[src/rtl/truth_table_sequencer_pkg.sv]
// Shared types and width helpers for the truth-table sequencer family.
// Latency: n/a (types and constants only).
// Backpressure: n/a.
package truth_table_pkg;

    // Sweep controller states.
    typedef enum logic [2:0] {
        IDLE,
        DRIVE,
        WAIT,
        SAMPLE,
        DONE
    } state_e;

    // Settle counter width; covers settle windows of 0..15 cycles.
    localparam int SETTLE_W = 4;

    // Number of rows in the truth table of an n_in-input function.
    function automatic int table_w(input int n_in);
        return 1 << n_in;
    endfunction

endpackage

[src/rtl/truth_table_sequencer_if.sv]
// Bundle between a host/function block (master) and the sweep controller (slave).
// Latency: n/a (wires only).
// Backpressure: none; start is level-sensitive and only sampled while idle.
// Optional: TRUTH_TABLE_CHECK_EN adds expected/pass/mismatch_cnt.
interface truth_table_sequencer_if #(
    parameter int N_IN = 3
);
    import truth_table_pkg::*;

    localparam int TABLE_W = table_w(N_IN);

    logic                start;
    logic                abort;
    logic                f_in;
    logic [N_IN-1:0]     x_out;
    logic                busy;
    logic                done;
    logic [TABLE_W-1:0]  table_out;
`ifdef TRUTH_TABLE_CHECK_EN
    logic [TABLE_W-1:0]  expected;
    logic                pass;
    logic [N_IN:0]       mismatch_cnt;

    modport master (
        output start, abort, f_in, expected,
        input  x_out, busy, done, table_out, pass, mismatch_cnt
    );
    modport slave (
        input  start, abort, f_in, expected,
        output x_out, busy, done, table_out, pass, mismatch_cnt
    );
`else
    modport master (
        output start, abort, f_in,
        input  x_out, busy, done, table_out
    );
    modport slave (
        input  start, abort, f_in,
        output x_out, busy, done, table_out
    );
`endif

endinterface

[src/rtl/truth_table_sequencer_settle_timer.sv]
// settle_timer: loadable down-counter; expire_o flags the last cycle of a window.
// Latency: load takes effect next cycle; expire_o is high while the count equals 1.
// Backpressure: none; en_i simply gates the decrement.
// Ports: clk, rst (async active-high), load_i/load_val_i, en_i, expire_o.
module settle_timer #(
    parameter int W = 4
) (
    input  logic         clk,
    input  logic         rst,
    input  logic         load_i,
    input  logic [W-1:0] load_val_i,
    input  logic         en_i,
    output logic         expire_o
);

    logic [W-1:0] cnt_q, cnt_d;

    always_comb begin
        cnt_d = cnt_q;
        if (load_i) begin
            cnt_d = load_val_i;
        end else if (en_i && (cnt_q != '0)) begin
            cnt_d = cnt_q - W'(1);
        end
    end

    always_ff @(posedge clk or posedge rst) begin
        if (rst) begin
            cnt_q <= '0;
        end else begin
            cnt_q <= cnt_d;
        end
    end

    // Expiring at 1 (not 0) makes a load of S give exactly S waiting cycles.
    assign expire_o = (cnt_q == W'(1));

endmodule

[src/rtl/truth_table_sequencer.sv]
// Sweeps an N_IN-input function through all 2^N_IN vectors and captures f per vector.
// Latency: SETTLE+2 cycles per vector; done 2^N_IN*(SETTLE+2)+1 edges after start is taken.
// Backpressure: start ignored while busy; abort returns to idle without done.
// Ports: clk, rst (async active-high), bus (slave modport: start/abort/f_in in,
// x_out/busy/done/table_out out). Optional TRUTH_TABLE_CHECK_EN adds expected/pass/mismatch_cnt.
module truth_table_sequencer
    import truth_table_pkg::*;
#(
    parameter int N_IN   = 3,
    parameter int SETTLE = 2
) (
    input  logic                   clk,
    input  logic                   rst,
    truth_table_sequencer_if.slave bus
);

    localparam int            TABLE_W = table_w(N_IN);
    localparam logic [N_IN:0] LAST    = (N_IN+1)'(TABLE_W - 1);

    state_e               state_q, state_d;
    logic [N_IN:0]        idx_q, idx_d;    // one spare bit: no wrap at the last vector
    logic [N_IN-1:0]      x_q, x_d;
    logic [TABLE_W-1:0]   tbl_q, tbl_d;
    logic                 done_q, done_d;
    logic                 tmr_load, tmr_en, tmr_expire;
    logic                 start_acc, sample_en;

    settle_timer #(.W(SETTLE_W)) u_timer (
        .clk        (clk),
        .rst        (rst),
        .load_i     (tmr_load),
        .load_val_i (SETTLE_W'(SETTLE)),
        .en_i       (tmr_en),
        .expire_o   (tmr_expire)
    );

    always_comb begin
        state_d   = state_q;
        idx_d     = idx_q;
        x_d       = x_q;
        tbl_d     = tbl_q;
        done_d    = 1'b0;
        tmr_load  = 1'b0;
        tmr_en    = 1'b0;
        start_acc = 1'b0;
        sample_en = 1'b0;
        case (state_q)
            IDLE: begin
                x_d = '0;
                // abort beats a simultaneous start
                if (bus.start && !bus.abort) begin
                    start_acc = 1'b1;
                    state_d   = DRIVE;
                    idx_d     = '0;
                    tbl_d     = '0;
                end
            end
            DRIVE: begin
                if (bus.abort) begin
                    state_d = IDLE;
                    x_d     = '0;
                end else begin
                    x_d      = idx_q[N_IN-1:0];
                    tmr_load = 1'b1;
                    state_d  = (SETTLE > 0) ? WAIT : SAMPLE;
                end
            end
            WAIT: begin
                if (bus.abort) begin
                    state_d = IDLE;
                    x_d     = '0;
                end else begin
                    tmr_en = 1'b1;
                    if (tmr_expire) begin
                        state_d = SAMPLE;
                    end
                end
            end
            SAMPLE: begin
                if (bus.abort) begin
                    state_d = IDLE;
                    x_d     = '0;
                end else begin
                    sample_en                  = 1'b1;
                    tbl_d[idx_q[N_IN-1:0]]     = bus.f_in;
                    if (idx_q == LAST) begin
                        state_d = DONE;
                    end else begin
                        idx_d   = idx_q + (N_IN+1)'(1);
                        state_d = DRIVE;
                    end
                end
            end
            DONE: begin
                done_d  = 1'b1;
                x_d     = '0;
                state_d = IDLE;
            end
            default: begin
                state_d = IDLE;
                x_d     = '0;
            end
        endcase
    end

    always_ff @(posedge clk or posedge rst) begin
        if (rst) begin
            state_q <= IDLE;
            idx_q   <= '0;
            x_q     <= '0;
            tbl_q   <= '0;
            done_q  <= 1'b0;
        end else begin
            state_q <= state_d;
            idx_q   <= idx_d;
            x_q     <= x_d;
            tbl_q   <= tbl_d;
            done_q  <= done_d;
        end
    end

    assign bus.x_out     = x_q;
    assign bus.busy      = (state_q == DRIVE) || (state_q == WAIT) || (state_q == SAMPLE);
    assign bus.done      = done_q;
    assign bus.table_out = tbl_q;

`ifdef TRUTH_TABLE_CHECK_EN
    logic [TABLE_W-1:0] exp_q;
    logic [N_IN:0]      mm_q;
    logic               pass_q;

    always_ff @(posedge clk or posedge rst) begin
        if (rst) begin
            exp_q  <= '0;
            mm_q   <= '0;
            pass_q <= 1'b0;
        end else begin
            if (start_acc) begin
                exp_q  <= bus.expected;
                mm_q   <= '0;
                pass_q <= 1'b0;
            end else if (sample_en && (bus.f_in != exp_q[idx_q[N_IN-1:0]])) begin
                mm_q <= mm_q + (N_IN+1)'(1);
            end
            // Count is final while in DONE; pass lands together with done.
            if (state_q == DONE) begin
                pass_q <= (mm_q == '0);
            end
        end
    end

    assign bus.pass         = pass_q;
    assign bus.mismatch_cnt = mm_q;
`endif

endmodule

[src/flat_wrapper.sv]
// flat-port wrapper written by rule: the top's interface ports become plain ports
module truth_table_sequencer_flat import truth_table_pkg::*;
#(
    parameter int N_IN   = 3,
    parameter int SETTLE = 2
)
  (clk, rst, bus_start, bus_abort, bus_f_in, bus_x_out, bus_busy, bus_done, bus_table_out);
  truth_table_sequencer_if #(.N_IN(N_IN)) bus_i ();
  input  logic clk;
  input  logic rst;
  input wire logic [$bits(bus_i.start)-1:0] bus_start;
  input wire logic [$bits(bus_i.abort)-1:0] bus_abort;
  input wire logic [$bits(bus_i.f_in)-1:0] bus_f_in;
  output wire logic [$bits(bus_i.x_out)-1:0] bus_x_out;
  output wire logic [$bits(bus_i.busy)-1:0] bus_busy;
  output wire logic [$bits(bus_i.done)-1:0] bus_done;
  output wire logic [$bits(bus_i.table_out)-1:0] bus_table_out;
  assign bus_i.start = bus_start;
  assign bus_i.abort = bus_abort;
  assign bus_i.f_in = bus_f_in;
  assign bus_x_out = bus_i.x_out;
  assign bus_busy = bus_i.busy;
  assign bus_done = bus_i.done;
  assign bus_table_out = bus_i.table_out;
  truth_table_sequencer #(.N_IN(N_IN), .SETTLE(SETTLE)) u_core (.clk(clk), .rst(rst), .bus(bus_i));
endmodule
[config.mk]
export PLATFORM = asap7
export DESIGN_NAME = truth_table_sequencer_flat
export DESIGN_NICKNAME = d
export VERILOG_FILES = /design/src/rtl/truth_table_sequencer_pkg.sv /design/src/rtl/truth_table_sequencer_if.sv /design/src/rtl/truth_table_sequencer_settle_timer.sv /design/src/rtl/truth_table_sequencer.sv /design/src/flat_wrapper.sv
export SDC_FILE = /design/constraint.sdc
export NUM_CORES = 1
export LEC_CHECK = 0
export BUFFER_PORTS_ARGS = -buffer_cell BUFx2_ASAP7_75t_R
export CORE_AREA = 1 1 8.6 8.8
export CORNER = WC
export CTS_CLUSTER_DIAMETER = 15
export DETAILED_ROUTE_END_ITERATION = 8
export DIE_AREA = 0 0 9.6 9.8
export PLACE_DENSITY = 0.57
export REMOVE_ABC_BUFFERS = 1
export SETUP_SLACK_MARGIN = 10.0
export SLEW_MARGIN = 20
export SYNTH_ARGS = -nofsm -noshare
export SYNTH_HDL_FRONTEND = slang
export SYNTH_SLANG_ARGS = --single-unit
[constraint.sdc]
# times in ps, capacitances in fF
create_clock -name clk -period 560 [get_ports clk]
set_input_delay 28 -clock clk [delete_from_list [all_inputs] [get_ports clk]]
set_output_delay 28 -clock clk [all_outputs]
set_load 3 [all_outputs]
==> metrics.txt, run 1 <==
Resize count post-CTS=0; total CTS buffers=3; CTS Hold Buffers Added=1; Seq/Total Area, Yosys=45.10%; setup repair bufs after CTS=0; drt via density=5.933; die area=94.08 sq um; Yosys cell types=26; first-pass GRT wire length=554 um; # rows=28; pwr/cell area=5337 nW/um^2; clk sinks=23; fin. max-slew vios=0; antenna cells=0; grt ovf=0; Clock Latency Late Sink=71 ps; antenna-violating nets left=0; startpoint types=flop; Placer Congestion=0.4988; M4 wire length=23 um; Clock Tree Buf Depth=2; area leader, netlist=DFFASRHQNx1; pin count of the biggest net entering global routing=24; final critical-path share of the clock period=78.72%; TNS Setup=0 ps; CP Max Fanout=16; Area contributors post-synth=DFFASRHQNx1 45%, OAI21x1 6.6%, AO32x1 6.0%; chip height=9.800 um; max frequency=2268 MHz; DRT M2 WL=127 um; hpwl dp=240.4 um; post-route minimum period=440.8 ps; num ports=18; Finish-stage setup viols=0; Yosys top cell area share=45.10%; residual DRC count=0; WL/cell=1.429 um; Worst-Margin Slew=169.2 ps; Hold WS=4.239 ps; status=finished, final reports clean; Mapped Area=19.33 sq um; kind of critical path=flop to flop; Initial Util=33.83%; Worst VDD drop=1.191 mV; vias in the first global route=1240; Setup Skew=6.436 ps; Synth Instances=142; root buf cell=BUFx2; DRT Pass-1 Iters=2; unrepaired setup endpoints after global routing=false; P&R area growth vs syn=12.90%; WL final=320 um; Yosys Warn Count=1; Seq cells post-synth=23; nets@finish=174; Critical Path AT=481 ps; Slew HR=47.13%; Setup crit end kind=flop; Hold WC Path Type=input port to asynchronous set/reset pin; max cap viols=0; CP Data Required Time=601 ps; clock slew at reported path FFs=59 ps; Hold Violations, Final=0; Leak Pwr=194.6 nW; M3 WL=159 um; drt initial violations=39; Die W=9.600 um; CTS tree=done; GRT Total Usage=4.443%; IO buf count=17; core area=57.15 sq um; Vias=1329; share of layout cells above drive strength 1=20.24%; Fillers=315; H-tree depth=1; average size of a mapped cell=0.1361 sq um
worst max-delay path, cell delays in order, from the launching register on:
cell and delay (ps):
DFFASRHQNx1 163, INVx1 48, OR3x1 107, OA211x2 72, AOI21x1 19
sequential cells by signal (all words and copies together) (netlist names):
register              count
u_core.u_timer.cnt_q      4
u_core.bus.x_out          3
u_core.idx_q              4
u_core.bus.table_out      8
u_core.bus.done           1
u_core.state_q            3
layer usage:
metal,GRT usage [%],part of all wire (%),vias to the layer above
M1,-,-,506
M2,10.39,40,750
M3,8.646,50,61
M4,1.387,7.2,12
M5,1.293,3.1,0
M6,0,0,0
M7,0,0,-
synthesized netlist by cell type:
library cell,instances
AND4x1,2
BUFx3,9
OR2x2,2
AO22x1,1
OA21x2,2
NAND2x1,3
TIEHIx1,1
AO32x1,10
BUFx6f,1
BUFx2,8
OAI22x1,1
AND5x1,4
OAI21x1,11
AND3x1,10
OR4x2,1
OA211x2,4
BUFx12f,1
AO21x1,3
AOI21x1,1
AND2x2,2
NOR2x1,9
OR4x1,2
OR3x1,3
AOI211x1,2
INVx1,26
DFFASRHQNx1,23
path summary, 6_finish.rpt:
check                                   startpoint                       to  slack (ps)  cells past startpoint
hold reg to reg            u_core.bus.table_out[7]  u_core.bus.table_out[7]          81                      1
setup reg to reg                 u_core.state_q[2]          u_core.idx_q[0]         119                      4
setup / recovery                 u_core.state_q[2]          u_core.idx_q[0]         119                      4
hold / removal                                 rst  u_core.u_timer.cnt_q[3]           4                      3
max in group asynchronous                      rst          u_core.idx_q[3]         509                      3
min in group clk                         bus_abort          u_core.idx_q[0]          23                      4
metrics by stage:
step           cell area [sq um]  utilization, %  worst slack [ps]  std cells  power (mW)
2_1_floorplan              18.52               -             157.9        145     0.09045
3_3_place_gp               21.46           37.55             134.0        219      0.1004
3_5_place_dp               21.46           37.55             129.0        219      0.1007
4_1_cts                    21.83           38.19             120.9        224      0.1173
5_1_grt                    21.83           38.19             99.55        224      0.1224
6_report                   21.83           38.19             119.2        224      0.1165
cell usage in the layout (no fill, tap or decap), drive strengths merged:
master	netlist	layout
AND2	2	2
AND3	10	10
AND4	2	2
AND5	4	4
AO21	3	3
AO22	1	1
AO32	10	10
AOI21	1	1
AOI211	2	2
BUF	19	23
DFFASRHQN	23	23
INV	26	26
NAND2	3	3
NOR2	9	9
OA21	2	2
OA211	4	4
OAI21	11	11
OAI22	1	1
OR2	2	2
OR3	3	3
OR4	3	3
TIEHI	1	23
cell type report:
cell class / instances / area (sq um) / share of cell area (%)
Sequential cell: 23 / 8.719 / 39.95
Multi-Input combinational cell: 73 / 7.655 / 35.07
Tap cell: 56 / 1.633 / 7.482
Timing Repair Buffer: 19 / 1.385 / 6.346
Inverter: 26 / 1.137 / 5.210
Tie cell: 23 / 1.006 / 4.609
Clock buffer: 4 / 0.2916 / 1.336
power by group:
| group | total (mW) | internal, mW | leakage, nW | switching (mW) |
|---|---|---|---|---|
| registers | 0.0495 | 0.0359 | 44.2 | 0.0136 |
| logic | 0.0502 | 0.0224 | 147 | 0.0277 |
| clock network | 0.0168 | 0.00568 | 3.77 | 0.0111 |
| total | 0.116 | 0.0639 | 195 | 0.0523 |
cell families after synthesis:
group | Yosys count | synth area share, %
simple gates | 38 | 18.25
buf+inv | 45 | 15.08
flops | 23 | 45.10
compound gates | 35 | 21.34
other cells | 1 | 0.2262
Power figures use the tool's default switching activity.
==> run 2, diff against run 1 <==
--- a/config.mk
+++ b/config.mk
@@ -5,12 +5,13 @@
 export SDC_FILE = /design/constraint.sdc
 export NUM_CORES = 1
 export LEC_CHECK = 0
+export ABC_AREA = 1
 export BUFFER_PORTS_ARGS = -buffer_cell BUFx2_ASAP7_75t_R
-export CORE_AREA = 1 1 8.6 8.8
+export CORE_AREA = 1 1 9 9.2
 export CORNER = WC
 export CTS_CLUSTER_DIAMETER = 15
 export DETAILED_ROUTE_END_ITERATION = 8
-export DIE_AREA = 0 0 9.6 9.8
+export DIE_AREA = 0 0 10 10.2
 export PLACE_DENSITY = 0.57
 export REMOVE_ABC_BUFFERS = 1
 export SETUP_SLACK_MARGIN = 10.0
==> constraint.sdc (replaced) <==
# times in ps, capacitances in fF
create_clock -name clk -period 420 [get_ports clk]
set_input_delay 21 -clock clk [delete_from_list [all_inputs] [get_ports clk]]
set_output_delay 21 -clock clk [all_outputs]
set_load 3 [all_outputs]
==> run 2 against run 1 <==
Net effect:
- clock skew rose by 3.4 ps
- largest power group unchanged
- critical path type unchanged
- highest routed layer unchanged
- critical endpoint is now u_core.idx_q[1]
- sequential share of layout area down 6.3 points
- die area is 8.4% higher
- largest cell class is now multi-input combinational cells
- clock power up 74%
==> metrics.txt, run 2 <==
status=finished, final reports clean; Fillers=369 (+17%); first-pass GRT wire length=581 um (+4.9%); Hold WC Path Type=input port to flop; vias in the first global route=1355 (+9.3%); Slew HR=49.82% (+2.7 points); grt ovf=0 (unchanged); startpoint types=flop; Clock Tree Buf Depth=2 (unchanged); DRT Pass-1 Iters=2 (unchanged); clk sinks=23 (unchanged); Critical Path Max Stage Delay=134 ps (-29 ps); fin. max-slew vios=0 (unchanged); Worst VDD drop=1.528 mV (+28%); Leak Pwr=262.7 nW (+35%); P&R area growth vs syn=20.74%; Synth async-reset ratio=100.0% (unchanged); drt initial violations=20 (-49%); Mapped Area=21.45 sq um (+11%); CP Max Fanout=8 (-8); pin count of the biggest net entering global routing=24 (unchanged); total CTS buffers=3 (unchanged); Setup Skew=9.873 ps (+3.437 ps); Seq/Total Area, Yosys=40.65% (-4.4 points); Yosys top cell area share=40.65% (-4.4 points); residual DRC count=0 (unchanged); dpl cell area=25.11 sq um (+17%); CP Cell Sequence=INVx2 -> NAND2x2 -> NOR2x1 -> INVx2 -> OR3x1 -> OAI21x1; final critical-path share of the clock period=92.35% (+14 points); M4 wire length=19 um (-17%); most common flop cell mapped by yosys=DFFASRHQNx1; Synth Instances=163 (+15%); TNS Setup=0 ps (unchanged); kind of critical path=flop to flop; average size of a mapped cell=0.1316 sq um (-3.4%); num ports=18 (unchanged); most common cell after layout, fill and taps aside=INVx1; clock slew at reported path FFs=66 ps (+7 ps); Vias=1385 (+4.2%); Initial Util=33.36% (-0.47 points); synth cell count leaders=35 x INVx1, 28 x OAI21x1, 23 x DFFASRHQNx1; CTS tree=done; commonest cells after routing, fill and taps aside=35 x INVx1, 30 x BUFx2, 28 x OAI21x1; Yosys Warn Count=1 (unchanged); post-route cell area=25.89 sq um (+19%); antenna-violating nets left=0 (unchanged); chip height=10.20 um (+4.1%); Top cell by count, worst path=INVx2; Setup crit end kind=flop; WL final=332 um (+3.8%); M3 WL=178 um (+12%); multi-input logic area=10.06 sq um (+31%); Yosys cell types=24 (-7.7%); hpwl dp=260.7 um (+8.4%); core area=64.30 sq um (+12%); Critical Path AT=435 ps (-46 ps); drt via density=5.130 (-14%); Hold Violations, Final=0 (unchanged); Worst-Margin Slew=160.6 ps (-8.611 ps); nets@finish=216 (+24%); Resize count post-CTS=0 (unchanged); Placer Congestion=0.5170 (+3.6%); root buf cell=BUFx2; pwr/cell area=6493 nW/um^2 (+22%); area leader, netlist=DFFASRHQNx1; Area contributors post-synth=DFFASRHQNx1 41%, OAI21x1 15%, INVx1 7.1%; Finish-stage setup viols=0 (unchanged); max frequency=2578 MHz (+14%); Clock Latency Late Sink=74 ps (+3 ps); Reg area=8.719 sq um (unchanged); most common cell in the netlist=INVx1; GRT Total Usage=4.448% (+0.0049 points); die area=102.0 sq um (+8.4%); Die W=10 um (+4.2%); post-route minimum period=387.9 ps (-52.95 ps); WL/cell=1.230 um (-14%); antenna cells=0 (unchanged); max reg flops=8 (unchanged); CP max stage cell=DFFASRHQNx1; Worst Path Buf+Inv=2 (+1); Seq cells post-synth=23 (unchanged); share of layout cells above drive strength 1=25.71% (+5.5 points); IO buf count=17 (unchanged); H-tree depth=1 (unchanged); unrepaired setup endpoints after global routing=false; Crit path max-delay family=flip-flops; CP Data Required Time=467 ps (-133 ps); end-of-flow core utilization=40.27% (+2.1 points); # rows=30 (+7.1%); DRT M2 WL=123 um (-3.1%); max cap viols=0 (unchanged)
run 2: cell types whose count changed after synthesis, sizes merged, moves of 5 or more:
cell | before | now
NOR2 | 9 | 17
AND2 | 2 | 7
NAND2 | 3 | 17
INV | 26 | 40
AO32 | 10 | 3
BUF | 19 | 7
OAI21 | 11 | 28
run 2: area by class of cell:
class,count,area share [%]
multi-input combinational,92,38.85
sequential,23,33.67
timing repair buffer,28,8.164
inverter,40,7.038
tap,60,6.757
tie,23,3.885
clock buffer,4,1.633
run 2: stage by stage:
stage                     hold slack (ps)  power, mW  setup slack [ps]  instances
after floorplan                     14.23     0.1253             29.45        178
after global placement              54.56     0.1404             34.82        262
after detailed placement            55.41     0.1411             30.98        262
after CTS                           5.506     0.1705             21.18        269
after global routing                3.998     0.1767             15.59        270
final                               5.622     0.1681             32.13        270
run 2: routing by layer:
metal / part of all wire (%) / track usage [%] / up-vias
M1: - / - / 569
M7: 0 / 0 / -
M6: 0 / 0 / 0
M3: 54 / 9.899 / 37
M2: 37 / 8.968 / 767
M4: 5.7 / 1.643 / 12
M5: 3.0 / 0.8997 / 0
run 2: cell families after synthesis:
family	synth area share [%]
buffers and inverters	12.24
AOI/OAI and AO/OA	18.97
DFF	40.65
and+or+nand+nor	27.19
xor gates and xnor gates	0.7478
other	0.2039
run 2: worst paths after layout:
| path | cells past startpoint | to | from | slack, ps |
|---|---|---|---|---|
| max in group asynchronous | 4 | u_core.state_q[1] | rst | 349 |
| setup reg to reg | 6 | u_core.idx_q[1] | u_core.state_q[1] | 32 |
| min in group asynchronous | 4 | u_core.idx_q[0] | rst | 23 |
| hold reg to reg | 3 | u_core.bus.table_out[1] | u_core.bus.table_out[1] | 92 |
| hold / removal | 4 | u_core.state_q[2] | bus_abort | 6 |
| setup / recovery | 6 | u_core.idx_q[1] | u_core.state_q[1] | 32 |
run 2: worst min-delay path, delay by kind of cell:
family	cells	cell delay, ps
and+or+nand+nor	1	13
buffers and inverters	3	80
run 2: repair_timing:
action / CTS / global route
hold buffers: 3 / 0
hold endpoints to repair: 14 / 0
endpoints found under the setup margin: 0 / 2
setup buffers: 0 / 1
run 2: power by group:
group	total (mW)	switching (mW)	internal, mW
Clock	0.0292	0.0156	0.0136
Combinational	0.0903	0.0596	0.0305
Sequential	0.0486	0.00833	0.0402
Total	0.168	0.0836	0.0843
==> run 3, diff against run 2 <==
--- a/config.mk
+++ b/config.mk
@@ -7,15 +7,17 @@
 export LEC_CHECK = 0
 export ABC_AREA = 1
 export BUFFER_PORTS_ARGS = -buffer_cell BUFx2_ASAP7_75t_R
-export CORE_AREA = 1 1 9 9.2
+export CORE_AREA = 1 1 9.6 9.8
 export CORNER = WC
 export CTS_CLUSTER_DIAMETER = 15
 export DETAILED_ROUTE_END_ITERATION = 8
-export DIE_AREA = 0 0 10 10.2
+export DIE_AREA = 0 0 10.6 10.8
 export PLACE_DENSITY = 0.57
 export REMOVE_ABC_BUFFERS = 1
 export SETUP_SLACK_MARGIN = 10.0
 export SLEW_MARGIN = 20
 export SYNTH_ARGS = -nofsm -noshare
 export SYNTH_HDL_FRONTEND = slang
+export SYNTH_HIERARCHICAL = 1
+export SYNTH_MINIMUM_KEEP_SIZE = 0
 export SYNTH_SLANG_ARGS = --single-unit
==> run 3 against run 2 <==
Net effect:
- wire length increased by 16%
- clock power decreased by 22%
- sequential cell count unchanged
- critical path depth increased by 2
- global-route usage increased by 0.099 points
- critical path type unchanged
- critical endpoint is now u_core/idx_q[2]
- highest routed layer unchanged
==> metrics.txt, run 3 <==
antenna-violating nets left=0 (unchanged); compound-gate portion of the synthesized area=14.39% (-4.6 points); Worst VDD drop=1.410 mV (-7.7%); Setup Skew=7.250 ps (-2.624 ps); Critical Path AT=440 ps (+5 ps); Worst Hold Path Cells=4 (unchanged); WL final=386 um (+16%); kind of critical path=flop to flop; post-route minimum period=394.6 ps (+6.678 ps); Worst R2R End=u_core/idx_q[2]; num ports=18 (unchanged); Seq cells post-synth=23 (unchanged); CP max stage cell=DFFASRHQNx1; synth cell count leaders=27 x NOR2x1, 23 x DFFASRHQNx1, 21 x INVx1; first-pass GRT wire length=671 um (+15%); share of layout cells above drive strength 1=29.87% (+4.2 points); status=finished, final reports clean; # rows=32 (+6.7%); Clock Tree Buf Depth=2 (unchanged); Hold WC Path Type=input port to flop; setup repair bufs after CTS=0 (unchanged); adder-cell share of the synthesized area=0% (unchanged); startpoint types=flop; post-route cell area=29.20 sq um (+13%); Hold Violations, Final=0 (unchanged); pwr/cell area=6143 nW/um^2 (-5.4%); CP Data Required Time=466 ps (about the same); H-tree depth=1 (unchanged); Place WS=33.83 ps (+2.847 ps); WL/cell=1.308 um (+6.4%); CP Max Fanout=12 (+4); CP Cell Sequence=BUFx2 -> INVx4 -> NOR2x2 -> NAND2x2 -> INVx3 -> NOR2x2 -> OAI21x1 -> NAND2x2; Die W=10.60 um (+6.0%); antenna cells=0 (unchanged); max frequency=2535 MHz (-1.7%); Finish-stage setup viols=0 (unchanged); Hold Path Sink=u_core/state_q[2]; Seq/Total Area, Yosys=34.71% (-5.9 points); most common cell in the netlist=NOR2x1; Placer Congestion=0.5085 (-1.6%); nets@finish=237 (+9.7%); hpwl dp=311.1 um (+19%); most common flop cell mapped by yosys=DFFASRHQNx1; Leak Pwr=298.2 nW (+14%); vias in the first global route=1466 (+8.2%); Yosys top cell area share=34.71% (-5.9 points); post-route setup slack=25.45 ps (-6.678 ps); main combinational cell family by area after synthesis=simple AND/OR/NAND/NOR gates; drt initial violations=23 (+15%); Fillers=378 (+2.4%); Worst-Margin Slew=138.4 ps (-22.13 ps); grt ovf=0 (unchanged); unrepaired setup endpoints after global routing=false; Yosys cell types=29 (+21%); end-of-flow core utilization=39.62% (-0.66 points); chip height=10.80 um (+5.9%); average size of a mapped cell=0.1388 sq um (+5.5%); pin count of the biggest net entering global routing=13 (-46%); dpl cell area=28.62 sq um (+14%); drt via density=5.197 (+1.3%); hold path start=bus_abort; Cells after DPL=287 (+9.5%); Vias=1533 (+11%); Clock Latency Late Sink=71 ps (-3 ps); clk sinks=23 (unchanged); Critical Path Max Stage Delay=109 ps (-25 ps); most common cell after layout, fill and taps aside=BUFx2; final critical-path share of the clock period=93.94% (+1.6 points); clock slew at reported path FFs=61 ps (-5 ps); fin. max-slew vios=0 (unchanged); Resize count post-CTS=0 (unchanged); GRT Total Usage=4.547% (+0.099 points); IO buf count=17 (unchanged); simple-gate portion of the synthesized area=38.42% (+11 points); P&R area growth vs syn=16.25%; area leader, netlist=DFFASRHQNx1; Mapped Area=25.12 sq um (+17%); Reg2Reg Setup Slack=25 ps (-7 ps); Initial Util=34.08% (+0.72 points); residual DRC count=0 (unchanged); total CTS buffers=3 (unchanged); DRT Pass-1 Iters=2 (unchanged); Synth async-reset ratio=100.0% (unchanged); Setup crit end kind=flop; max cap viols=0 (unchanged); CTS tree=done; Slew HR=56.73% (+6.9 points); Hold WS=4.474 ps (-1.148 ps); worst r2r path cells=8 (+2); max reg flops=8 (unchanged); root buf cell=BUFx2; commonest cells after routing, fill and taps aside=33 x BUFx2, 27 x NOR2x1, 24 x TIEHIx1; Area contributors post-synth=DFFASRHQNx1 35%, NOR2x1 9.4%, OAI21x1 7.9%; final std cells w/o fill=295 (+9.3%); Synth Instances=181 (+11%); core area=73.72 sq um (+15%); Yosys Warn Count=34 (+33); worst reg2reg path startpoint=u_core/state_q[2]; post-synthesis xor/xnor area fraction=0% (-0.75 points); die area=114.5 sq um (+12%)
==> run 3: stage by stage <==
stage	power (mW)	setup TNS, ps
floorplan	0.1413	-41.58
global placement	0.1579	0
detailed placement	0.1579	0
CTS	0.1815	0
global route	0.1892	0
finish	0.1794	0
==> run 3: worst max path at each step <==
stage,from,to,slack [ps],cells past startpoint
3_5_place_dp,u_core/state_q[2],u_core/bus.table_out[7],34,8
3_3_place_gp,u_core/state_q[2],u_core/idx_q[2],37,8
5_1_grt,u_core/state_q[2],u_core/bus.table_out[5],16,8
6_report,u_core/state_q[2],u_core/idx_q[2],25,8
4_1_cts,u_core/state_q[2],u_core/bus.table_out[7],26,8
2_1_floorplan,u_core/state_q[2],u_core/u_timer/cnt_q[2],-27,9
==> run 3: timing repair <==
action | in CTS | in global routing
endpoints found under the setup margin | 0 | 0
hold buffers | 4 | 0
endpoints found under the hold margin | 14 | 0
==> run 3: layer usage <==
metal | wire length [um] | track usage, % | share of wire [%]
M2 | 153 | 10.11 | 40
M3 | 197 | 9.392 | 51
M4 | 26 | 1.319 | 6.7
M5 | 8 | 1.246 | 2.1
M6 | 0 | 0 | 0
M7 | 0 | 0 | 0
==> run 3: power breakdown <==
| group | internal [mW] | leakage (nW) | switching (mW) |
|---|---|---|---|
| Combinational | 0.0358 | 250 | 0.0663 |
| Sequential | 0.0460 | 44.9 | 0.00826 |
| Clock | 0.00758 | 3.77 | 0.0151 |
| Total | 0.0894 | 298 | 0.0897 |
==> run 3: area by class of cell <==
cell class / instances / area (sq um) / share of cell area, %
clock buffer: 4 / 0.2916 / 0.9985
inverter: 30 / 1.589 / 5.442
multi-input combinational: 116 / 13.27 / 45.43
sequential: 23 / 8.719 / 29.86
tap: 64 / 1.866 / 6.390
tie: 27 / 1.181 / 4.044
timing repair buffer: 31 / 2.289 / 7.838
==> run 3: kinds of logic after synthesis <==
| family | Yosys count |
|---|---|
| other cells | 3 |
| buf+inv | 39 |
| compound gates | 32 |
| flops | 23 |
| simple gates | 84 |
==> run 3: critical path, delay by kind of cell, from the launching register on <==
kind / cells / cell delay [ps]
and+or+nand+nor: 4 / 121
DFF: 1 / 109
buffers and inverters: 3 / 97
AOI/OAI and AO/OA: 1 / 34
